==> config.mk <==
export PLATFORM = asap7
export DESIGN_NAME = one_hot
export DESIGN_NICKNAME = d
export VERILOG_FILES = /design/src/rtl/one_hot.sv
export SDC_FILE = /design/constraint.sdc
export NUM_CORES = 1
export LEC_CHECK = 0
export ABC_AREA = 1
export BUFFER_PORTS_ARGS = -buffer_cell BUFx3_ASAP7_75t_R
export CELL_PAD_IN_SITES_DETAIL_PLACEMENT = 1
export CELL_PAD_IN_SITES_GLOBAL_PLACEMENT = 1
export CORE_ASPECT_RATIO = 0.5
export CORE_MARGIN = 1.2
export CORE_UTILIZATION = 49
export CORNER = TC
export DETAILED_ROUTE_END_ITERATION = 7
export GPL_TIMING_DRIVEN = 0
export HOLD_SLACK_MARGIN = 6.0
export PLACE_DENSITY = 0.86
export SLEW_MARGIN = 25
export SYNTH_ARGS = -nofsm -noshare
export SYNTH_HDL_FRONTEND = slang
export SYNTH_SLANG_ARGS = --single-unit
==> constraint.sdc <==
# times in ps, capacitances in fF
create_clock -name clk -period 280 [get_ports clk]
set_clock_uncertainty 15 [all_clocks]
set_input_delay 56 -clock clk [delete_from_list [all_inputs] [get_ports clk]]
set_output_delay 56 -clock clk [all_outputs]
set_load 2 [all_outputs]
==> src/rtl/one_hot.sv <==
// Registered binary-to-one-hot decoder with 1-cycle latency and synchronous clear.
// Optional ONE_HOT_CHECK_EN adds a sticky popcount error flag and a re-encoded index output.
module one_hot #(
  parameter int IN_W = 6,
  localparam int OUT_W = 1 << IN_W
) (
  input  logic             clk,
  input  logic             rst_n,
  input  logic             clr,
  input  logic             in_valid,
  input  logic [IN_W-1:0]  in,
  output logic [OUT_W-1:0] out,
  output logic             out_valid
`ifdef ONE_HOT_CHECK_EN
  ,
  output logic             onehot_err,
  output logic [IN_W-1:0]  idx
`endif
);

  logic [OUT_W-1:0] dec_next;
  logic [OUT_W-1:0] out_reg;
  logic [OUT_W-1:0] out_next;
  logic             valid_reg;
  logic             valid_next;

  // One comparator per lane; every code 0..OUT_W-1 maps to exactly one lane.
  generate
    for (genvar gi = 0; gi < OUT_W; gi++) begin : g_dec
      assign dec_next[gi] = (in == IN_W'(gi));
    end
  endgenerate

  always_comb begin
    out_next   = out_reg;
    valid_next = 1'b0;
    if (clr) begin
      out_next = '0;
    end else if (in_valid) begin
      out_next   = dec_next;
      valid_next = 1'b1;
    end
  end

  always_ff @(posedge clk or negedge rst_n) begin
    if (!rst_n) begin
      out_reg   <= '0;
      valid_reg <= 1'b0;
    end else begin
      out_reg   <= out_next;
      valid_reg <= valid_next;
    end
  end

  assign out       = out_reg;
  assign out_valid = valid_reg;

`ifdef ONE_HOT_CHECK_EN
  logic            err_reg;
  logic            err_next;
  logic            multi_hot;
  logic            seen;
  logic [IN_W-1:0] idx_reg;
  logic [IN_W-1:0] idx_next;
  logic [IN_W-1:0] enc_next;

  // Popcount > 1 detector on the registered vector.
  always_comb begin
    seen      = 1'b0;
    multi_hot = 1'b0;
    for (int k = 0; k < OUT_W; k++) begin
      if (out_reg[k]) begin
        multi_hot = multi_hot | seen;
        seen      = 1'b1;
      end
    end
  end

  // OR-encoder; exact for a one-hot (or all-zero) vector.
  always_comb begin
    enc_next = '0;
    for (int k = 0; k < OUT_W; k++) begin
      if (out_next[k]) enc_next = enc_next | IN_W'(k);
    end
  end

  always_comb begin
    err_next = err_reg | multi_hot;
    idx_next = enc_next;
    if (clr) begin
      err_next = 1'b0;
      idx_next = '0;
    end
  end

  always_ff @(posedge clk or negedge rst_n) begin
    if (!rst_n) begin
      err_reg <= 1'b0;
      idx_reg <= '0;
    end else begin
      err_reg <= err_next;
      idx_reg <= idx_next;
    end
  end

  assign onehot_err = err_reg;
  assign idx        = idx_reg;
`endif

endmodule

# Yosys cells after proc, flatten, opt, wreduce, memory -nomap -nowiden
# Index checks and enable logic that the tools add are counted.
# totals
regBits	65
input_bits	10
output_inout_bits	65
wordCells	71
# classes
eq_ne	63
muxes	4
n_reduce_logical	2
# ops
cell	count
== test 6 bit (second input constant)	32
2-to-1 mux 64 bit	2
== test 6 x 5 -> 1 bit (second input constant)	16
== test 6 x 4 -> 1 bit (second input constant)	8
== test 6 x 3 -> 1 bit (second input constant)	4
== test 6 x 2 -> 1 bit (second input constant)	2
== test 6 x 1 -> 1 bit (second input constant)	1
logical NOT 6 bit	1
2-to-1 mux 1 bit	2
nonzero test 2 bit	1

# Logic depth before layout (Yosys ltp)
# Gate-level depths: netlist of run 1.
# logic_depth
word_depth	3
ltp_mapped	5
mapped_depth_nobuf	4

# Worst setup path before layout of run 1
# No wires, ideal clock.
# synth_timing
kind	input -> register
start	input port in[3]
end	register out_reg[40], in the netlist out[40]
setup_ps	27.4
arrival_ps	145.6
required_ps	237.6
slack_ps	92.0
path_stages	4
n_path_buf	0
path_cell_list	INVx1 -> NOR2x1 -> NAND2x1 -> OAI21x1
# synth_between
elab_chain_cells	3
# synth_lines
item	line_no	source
from (decl)	11	input logic [IN_W-1:0] in,
== test 6 bit	30	assign dec_next[gi] = (in == IN_W'(gi));
2-to-1 mux 64 bit	39	end else if (in_valid) begin
2-to-1 mux 64 bit	37	if (clr) begin
to (signal assigned)	50	out_reg <= out_next;
to (decl)	22	logic [OUT_W-1:0] out_reg;
# No other way between the ends. The select of a mux whose other input is x is not followed.
# A chain may end at the register's enable or synchronous reset.

# Worst setup path in the final report of run 1
# layout_timing
start	register out_reg[38], in the netlist out[38]
end	output port out[38]
# layout_rtl
item	line_no	source
to (decl)	12	output logic [OUT_W-1:0] out,
# No word-level cell between the ends.

==> qor.yml, run 1 <==
outcome: "complete, no violations"
wl_m4_um: 79
htreeDepth: 3
drt-initial-drc-count: 42
cts_sinks: 65
fp.dieH_um: 9.54
wl_m2_um: 397
p_int_w: 0.000304
viasPerCell: 6.33
wl_um: 1090
cts_buffer_depth: 2
netSwitchingPower_w: 0.000141
ys_top_cells_by_count: "81 x NAND2x1, 70 x INVx1, 65 x DFFASRHQNx1"
fin_nets: 490
ys_async_sr_fraction: 1.00
fin_crit_ps: 234
crit_fanout: 2
clkPwrFrac: 0.508
die_w_um: 16.7
portBuffers: 74
detail-route-antenna-nets: 0
synthToLayoutAreaGrowth_pct: 26.0
p_total_w: 0.000445
clock_latency_ps: 61
p_seq_frac: 0.341
setup_viol: 0
end_kind: "primary output"
fmax_ghz: 4.27
finalSetupTns_ps: 0
static-leakage-power_nw: 52.6
largest_reg_flops: 64
die_area_um2: 159
coreArea_um2: 95.9
synth_warnings: 1
start_util: 0.521
m3_length_um: 566
crit_required_ps: 209
grt_max_degree: 66
dr.pass1.iters: 2
tightest_slew_ps: 206
slew_viol_final: 0
nFillCells: 732
seq_area_frac_synth: 0.493
overflow: 0
timing.final.crit_share: 0.836
hold_buffers: 2
cts_root_buf: "BUFx4"
place_inst: 516
max-slew-margin-rel: 0.356
hold_violations: 0
synth_seq_cells: 65
avgSynthCellArea_um2: 0.152
vias: 3387
netlist_area_um2: 50.0
rows: 25
cts_resized: 0
hold_path_class: "input pin to flip-flop"
rsz0062_at_grt: "no"
clkTransAtPathRegs_ps: 21
antenna_cells: 0
p_comb_frac: 0.151
io_pins: 75
grt_pass1_vias: 3395
final_cell_count_no_fill: 535
p_sw_frac: 0.317
synth_area_leaders: "DFFASRHQNx1 49%, OAI21x1 15%, NAND2x1 14%"
start_kind: "flip-flop"
finalWeightedCongestion: 0.514
final_layout_size_suffix_gt1_frac: 0.237
cts_setup_buffers: 0
placed_area_um2: 60.7
synthCells: 328
vdd_drop_max_uv: 2790
drc_errors: 0
cts_buffers: 9
grt_usage: 0.0891
post_synth_num_cell_types: 17
synth_top_cell_area_share: 0.493
crit_type: "flip-flop to primary output"
power.density_nw_per_um2: 7070
cp.arrival_ps: 163
cap_viol_max_count: 0
yosysMostFrequentCell: "NAND2x1"
synth_ff_type: "DFFASRHQNx1"
wl_per_cell_um: 2.03
hpwl_um: 813
grt_pass1_wl_um: 1750
yosysTopAreaCell: "DFFASRHQNx1"
fin_area_um2: 62.9
cts_tree: "built"
cells in the final DEF, fill, tap and decap left out, drive strengths merged:
master and instances:
INV 72, NOR2 9, AND2 2, OR3 2, NAND2 81, NAND3 18
OAI21 64, BUF 107, TIEHI 65, DFFASRHQN 65
worst paths after layout:
path	from	slack [ps]	to	depth (start not counted)
max in group asynchronous	rst_n	174	out[42]	2
worst max-delay path	out[38]	46	out[38]	2
min in group asynchronous	rst_n	26	out[18]	2
worst max register to register	out[62]	147	out[62]	3
worst min register to register	out[26]	57	out[26]	3
worst min-delay path	in[5]	13	out[47]	3
power groups by stage:
stage / registers, W / clock network (W) / logic (W)
floorplan: 0.000156 / 0 / 0.0000470
global placement: 0.000156 / 0 / 0.0000648
detailed placement: 0.000156 / 0 / 0.0000658
CTS: 0.000152 / 0.000228 / 0.0000665
global route: 0.000152 / 0.000238 / 0.0000705
finish: 0.000152 / 0.000226 / 0.0000671
layout make-up:
class	instances	area, um2	share of cell area
Buffer	14	3.12	0.0496
Tap cell	50	1.46	0.0232
Clock buffer	16	2.03	0.0322
Sequential cell	65	24.6	0.391
Multi-Input combinational cell	176	19.0	0.301
Timing Repair Buffer	77	6.69	0.106
Inverter	72	3.21	0.0510
Tie cell	65	2.84	0.0452
per-layer routing:
metal,vias up,share of wire,global-route usage
M7,-,0,0
M1,1221,-,-
M2,1931,0.37,0.181
M4,54,0.073,0.0351
M3,181,0.52,0.193
M6,0,0,0
M5,0,0.038,0.0234
cell families (layout without fill, tap and decap cells):
logic type / Yosys count / after routing / synth area share
buffers and inverters: 86 / 179 / 0.127
and+or+nand+nor: 112 / 112 / 0.230
DFF: 65 / 65 / 0.493
AOI/OAI and AO/OA: 64 / 64 / 0.149
other: 1 / 65 / 0.000875
worst max-delay path: stages (launching register included):
cell,delay [ps]
DFFASRHQNx1,58
INVx1,20
BUFx3,24
stage by stage:
step	utilization	setup slack, ps	hold WS, ps
3_5_place_dp	0.633	49.3	57.2
3_3_place_gp	0.633	52.3	56.6
6_report	0.657	45.8	13.1
2_1_floorplan	-	92.0	19.8
5_1_grt	0.657	36.8	12.8
4_1_cts	0.656	44.0	12.3
Note: power is estimated with default switching activity, not from simulation.
==> run 2: changes to the inputs <==
CORE_UTILIZATION = 45   (was 49)
PLACE_DENSITY = 0.8   (was 0.86)
clock period = 240 ps   (was 280 ps; I/O delays follow)
==> run 2 against run 1 <==
  * Via count decreased by 1.3%
  * Largest cell class unchanged
  * Power increased by 16%
  * Non-clock buffer count increased by 2
  * First-iteration DRC count increased by 4.8%
  * Final area increased by 0.30%
  * Worst hold slack got worse by 0.77 ps
  * Utilization decreased by 7.3 points
  * Routed wire length decreased by 2.5%
  * Worst setup slack got worse by 33 ps
  * Final cell count increased by 1.1%
==> qor.yml, run 2 (synthesized netlist as in run 1, its figures left out) <==
vias: 3344  # -1.3%
power.density_nw_per_um2: 8180  # +16%
netSwitchingPower_w: 0.000168  # +19%
die_w_um: 17.3  # +3.7%
rows: 27  # +8.0%
cts_tree: "built"
clkPwrFrac: 0.505  # -0.003
vdd_drop_max_uv: 2750  # -1.4%
fin_crit_ps: 227
p_sw_frac: 0.325  # +0.00744
io_pins: 75  # unchanged
viasPerCell: 6.18  # -2.4%
dr.pass1.iters: 2  # unchanged
detail-route-antenna-nets: 0  # unchanged
clock_latency_ps: 61  # about the same
drc_errors: 0  # unchanged
wl_m2_um: 399  # +0.50%
die_area_um2: 170  # +7.1%
cap_viol_max_count: 0  # unchanged
fmax_ghz: 4.40
cts_buffers: 9  # unchanged
antenna_cells: 0  # unchanged
hpwl_um: 800  # -1.6%
cts_root_buf: "BUFx4"
r2r_start: "out[61]"
tightest_slew_ps: 209  # +3.00 ps
m3_length_um: 530  # -6.4%
largest_reg_flops: 64  # unchanged
worst-r2r-cell-count: 3  # unchanged
timing.final.crit_share: 0.948
grt_max_degree: 66  # unchanged
crit_type: "flip-flop to primary output"
overflow: 0  # unchanged
grt_pass1_vias: 3326  # -2.0%
fin_nets: 492  # +0.41%
outcome: "complete, no violations"
finalWeightedCongestion: 0.525  # +2.1%
p_int_w: 0.000349  # +15%
final_layout_size_suffix_gt1_frac: 0.240  # +0.00313
end_kind: "primary output"
synthToLayoutAreaGrowth_pct: 26.3
start_kind: "flip-flop"
crit_fanout: 2  # unchanged
p_comb_frac: 0.152  # about the same
p_seq_frac: 0.343  # +0.002
cts_sinks: 65  # unchanged
hold_end: "out_valid"
grt_pass1_wl_um: 1710  # -2.2%
layout_commonest_cell: "NAND2x1"
hold_violations: 0  # unchanged
wl_um: 1060  # -2.5%
rsz0062_at_grt: "no"
setup_viol: 0  # unchanged
slew_viol_final: 0  # unchanged
static-leakage-power_nw: 52.7  # about the same
drt-initial-drc-count: 44  # +4.8%
fin_util: 0.583  # -0.0734
r2r_slack_ps: 107  # -41 ps
final_cell_mix: "81 x NAND2x1, 75 x BUFx3, 70 x INVx1"
hold_path_class: "input pin to flip-flop"
wl_m4_um: 75  # -5.1%
max-slew-margin-rel: 0.347  # -0.00939
crit_required_ps: 177  # -32 ps
portBuffers: 74  # unchanged
clkTransAtPathRegs_ps: 21  # about the same
wl_per_cell_um: 1.96  # -3.6%
finalSetupTns_ps: 0  # unchanged
coreArea_um2: 108  # +13%
fp.dieH_um: 9.85  # +3.3%
worstReg2RegEnd: "out[61]"
hp-start: "in_valid"
cp.arrival_ps: 164  # about the same
start_util: 0.462  # -0.0597
grt_usage: 0.0795  # -0.00954
hold_depth: 4  # +1
cts_setup_buffers: 0  # unchanged
htreeDepth: 3  # unchanged
cts_buffer_depth: 2  # unchanged
[run 2: cell types whose count changed in the layout (fill, tap and decap cells not counted), sizes merged]
cell / before / now
BUF: 107 / 109
[run 2: timing repair]
action | 4_1_cts | 5_1_grt
hold endpoints to repair | 7 | 0
hold buffers | 5 | 0
endpoints found under the setup margin | 0 | 0
gates resized for setup | 0 | 0
[run 2: worst max path at each step]
stage                        from       to  slack [ps]  depth (start not counted)
final                     out[61]  out[61]          13                          2
after detailed placement    in[0]  out[57]          17                          5
after floorplan             in[3]  out[40]          60                          4
after global routing      out[42]  out[42]           3                          2
after CTS                 out[61]  out[61]          11                          2
after global placement      in[0]  out[57]          19                          5
[run 2: layout make-up]
type                            count  area (um2)
Multi-Input combinational cell    176        19.0
Timing Repair Buffer               79        6.84
Tie cell                           65        2.84
Fill cell                         778        45.1
Buffer                             14        3.12
Sequential cell                    65        24.6
Clock buffer                       16        1.95
Tap cell                           54        1.57
Inverter                           72        3.21
[run 2: per-layer routing]
layer	track usage	part of all wire	vias up
M3	0.165	0.50	181
M2	0.166	0.38	1881
M1	-	-	1225
M7	0	0	-
M6	0	0	0
M5	0.0297	0.049	0
M4	0.0269	0.071	57
[run 2: power by group through the flow]
| stage | registers [W] | clock network [W] | logic, W |
|---|---|---|---|
| global route | 0.000177 | 0.000275 | 0.0000826 |
| CTS | 0.000177 | 0.000264 | 0.0000783 |
| floorplan | 0.000182 | 0 | 0.0000549 |
| global placement | 0.000183 | 0 | 0.0000760 |
| finish | 0.000177 | 0.000261 | 0.0000785 |
| detailed placement | 0.000183 | 0 | 0.0000768 |
[run 2: worst max-delay path, cell delays in order (launching register included)]
cell	delay, ps
DFFASRHQNx1	61
INVx1	19
BUFx3	23
[run 2: metrics by stage]
stage	setup WS (ps)	hold WS (ps)	total power, W	cells	instance area (um2)
3_5_place_dp	16.7	56.6	0.000259	520	60.8
6_report	12.6	12.3	0.000516	541	63.1
5_1_grt	3.27	10.4	0.000534	541	63.1
2_1_floorplan	60.0	11.8	0.000237	392	52.8
3_3_place_gp	18.6	56.4	0.000258	520	60.8
4_1_cts	10.6	9.79	0.000520	541	63.1
==> run 3: changes to the inputs <==
PLACE_DENSITY = 0.79   (was 0.8)
==> run 3 against run 2 <==
  * Final cell count fell by 0.18%
  * Critical path type unchanged
  * First-iteration DRC count fell by 9.1%
  * Die area did not move
  * Worst setup slack improved by 1.6 ps
  * Register-to-register slack barely moved
==> qor.yml, run 3 (synthesized netlist as in run 1, its figures left out) <==
grt_usage: 0.0795  # about the same
portBuffers: 74  # unchanged
overflow: 0  # unchanged
synthToLayoutAreaGrowth_pct: 25.6
final_cell_mix: "81 x NAND2x1, 75 x BUFx3, 70 x INVx1"
crit_type: "flip-flop to primary output"
htreeDepth: 3  # unchanged
wl_m2_um: 400  # +0.25%
die_w_um: 17.3  # unchanged
placed_area_um2: 60.8  # unchanged
io_pins: 75  # unchanged
coreArea_um2: 108  # unchanged
rows: 27  # unchanged
die_area_um2: 170  # unchanged
clkTransAtPathRegs_ps: 21  # about the same
worst-r2r-cell-count: 3  # unchanged
cp_slowest_cell: "DFFASRHQNx1"
rsz0062_at_grt: "no"
power.density_nw_per_um2: 7520  # -8.0%
fin_util: 0.580  # -0.00350
setup_viol: 0  # unchanged
end_kind: "primary output"
place_inst: 520  # unchanged
grt_pass1_wl_um: 1700  # -0.23%
detail-route-antenna-nets: 0  # unchanged
worstReg2RegEnd: "out[62]"
cp.arrival_ps: 163  # -2 ps
largest_reg_flops: 64  # unchanged
drt-initial-drc-count: 40  # -9.1%
r2r_slack_ps: 108  # about the same
wl_um: 1050  # -0.47%
static-leakage-power_nw: 52.0  # -1.2%
fp.dieH_um: 9.85  # unchanged
start_util: 0.462  # unchanged
r2r_start: "out[62]"
fmax_ghz: 4.43  # +0.71%
wl_m4_um: 60  # -20%
max-slew-margin-rel: 0.286  # -0.0614
hpwl_um: 817  # +2.0%
cap_viol_max_count: 0  # unchanged
cts_buffer_depth: 2  # unchanged
fin_nets: 492  # unchanged
fin_area_um2: 62.8  # -0.60%
finalWeightedCongestion: 0.517  # -1.5%
crit_required_ps: 177  # about the same
dr.pass1.iters: 3  # +1
vdd_drop_max_uv: 2780  # +1.1%
wl_per_cell_um: 1.95  # -0.29%
max_stage_delay_ps: 60  # about the same
hold_violations: 0  # unchanged
grt_pass1_vias: 3259  # -2.0%
outcome: "complete, no violations"
timing.final.crit_share: 0.941  # -0.00664
cts_root_buf: "BUFx4"
crit_fanout: 2  # unchanged
final_layout_size_suffix_gt1_frac: 0.239  # -0.00156
cts_buffers: 9  # unchanged
critical_path.cell_chain: "INVx1 > BUFx3"
tightest_slew_ps: 229  # +19.7 ps
cts_sinks: 65  # unchanged
hold_path_class: "input pin to async pin"
drc_errors: 0  # unchanged
cts_resized: 0  # unchanged
finalSetupTns_ps: 0  # unchanged
start_kind: "flip-flop"
clock_latency_ps: 61  # about the same
slew_viol_final: 0  # unchanged
fin_crit_ps: 226  # -1.59 ps
m3_length_um: 542  # +2.3%
final_cell_count_no_fill: 540  # -0.18%
viasPerCell: 5.96  # -3.6%
cts_tree: "built"
layout_commonest_cell: "NAND2x1"
vias: 3216  # -3.8%
grt_max_degree: 66  # unchanged
antenna_cells: 0  # unchanged
p_total_w: 0.000472  # -8.5%
[run 3: final cells by class]
| type | instances | area, um2 |
|---|---|---|
| tie | 65 | 2.84 |
| clock inverter | 2 | 0.160 |
| fill | 792 | 45.5 |
| sequential | 65 | 24.6 |
| timing repair buffer | 79 | 6.84 |
| inverter | 72 | 3.21 |
| clock buffer | 13 | 1.41 |
| buffer | 14 | 3.12 |
| tap | 54 | 1.57 |
| multi-input combinational | 176 | 19.0 |
[run 3: timing repair]
| action | CTS | global route |
|---|---|---|
| endpoints found under the hold margin | 23 | 0 |
| hold buffers | 5 | 0 |
| setup buffers | 0 | 0 |
[run 3: worst max path at each step]
stage | from | end | slack [ps] | cells past startpoint
finish | out[58] | out[58] | 14 | 2
CTS | out[57] | out[57] | 12 | 2
global placement | in[0] | out[57] | 19 | 5
global route | out[41] | out[41] | 3 | 2
floorplan | in[3] | out[40] | 60 | 4
detailed placement | in[0] | out[41] | 17 | 5
[run 3: routing by layer]
layer  up-vias  share of wire  track usage
M4          59          0.057       0.0289
M7           -              0            0
M5           0          0.047       0.0265
M3         137           0.51        0.166
M1        1224              -            -
M6           0              0            0
M2        1796           0.38        0.166
[run 3: worst max-delay path: cells and delay by family (launching register included)]
family   cells  cell delay, ps
buf+inv      2              41
flops        1              60
[run 3: where the power goes]
part	switching, W	internal [W]	total (W)
Sequential	0.000000597	0.000176	0.000177
Combinational	0.0000549	0.0000235	0.0000784
Clock	0.000110	0.000107	0.000217
[run 3: metrics by stage]
| step | setup WS [ps] | hold slack [ps] |
|---|---|---|
| 6_report | 14.2 | 8.63 |
| 5_1_grt | 3.47 | 11.3 |
| 4_1_cts | 12.0 | 11.4 |
| 3_5_place_dp | 17.0 | 56.8 |
| 3_3_place_gp | 18.9 | 56.6 |
| 2_1_floorplan | 60.0 | 11.8 |
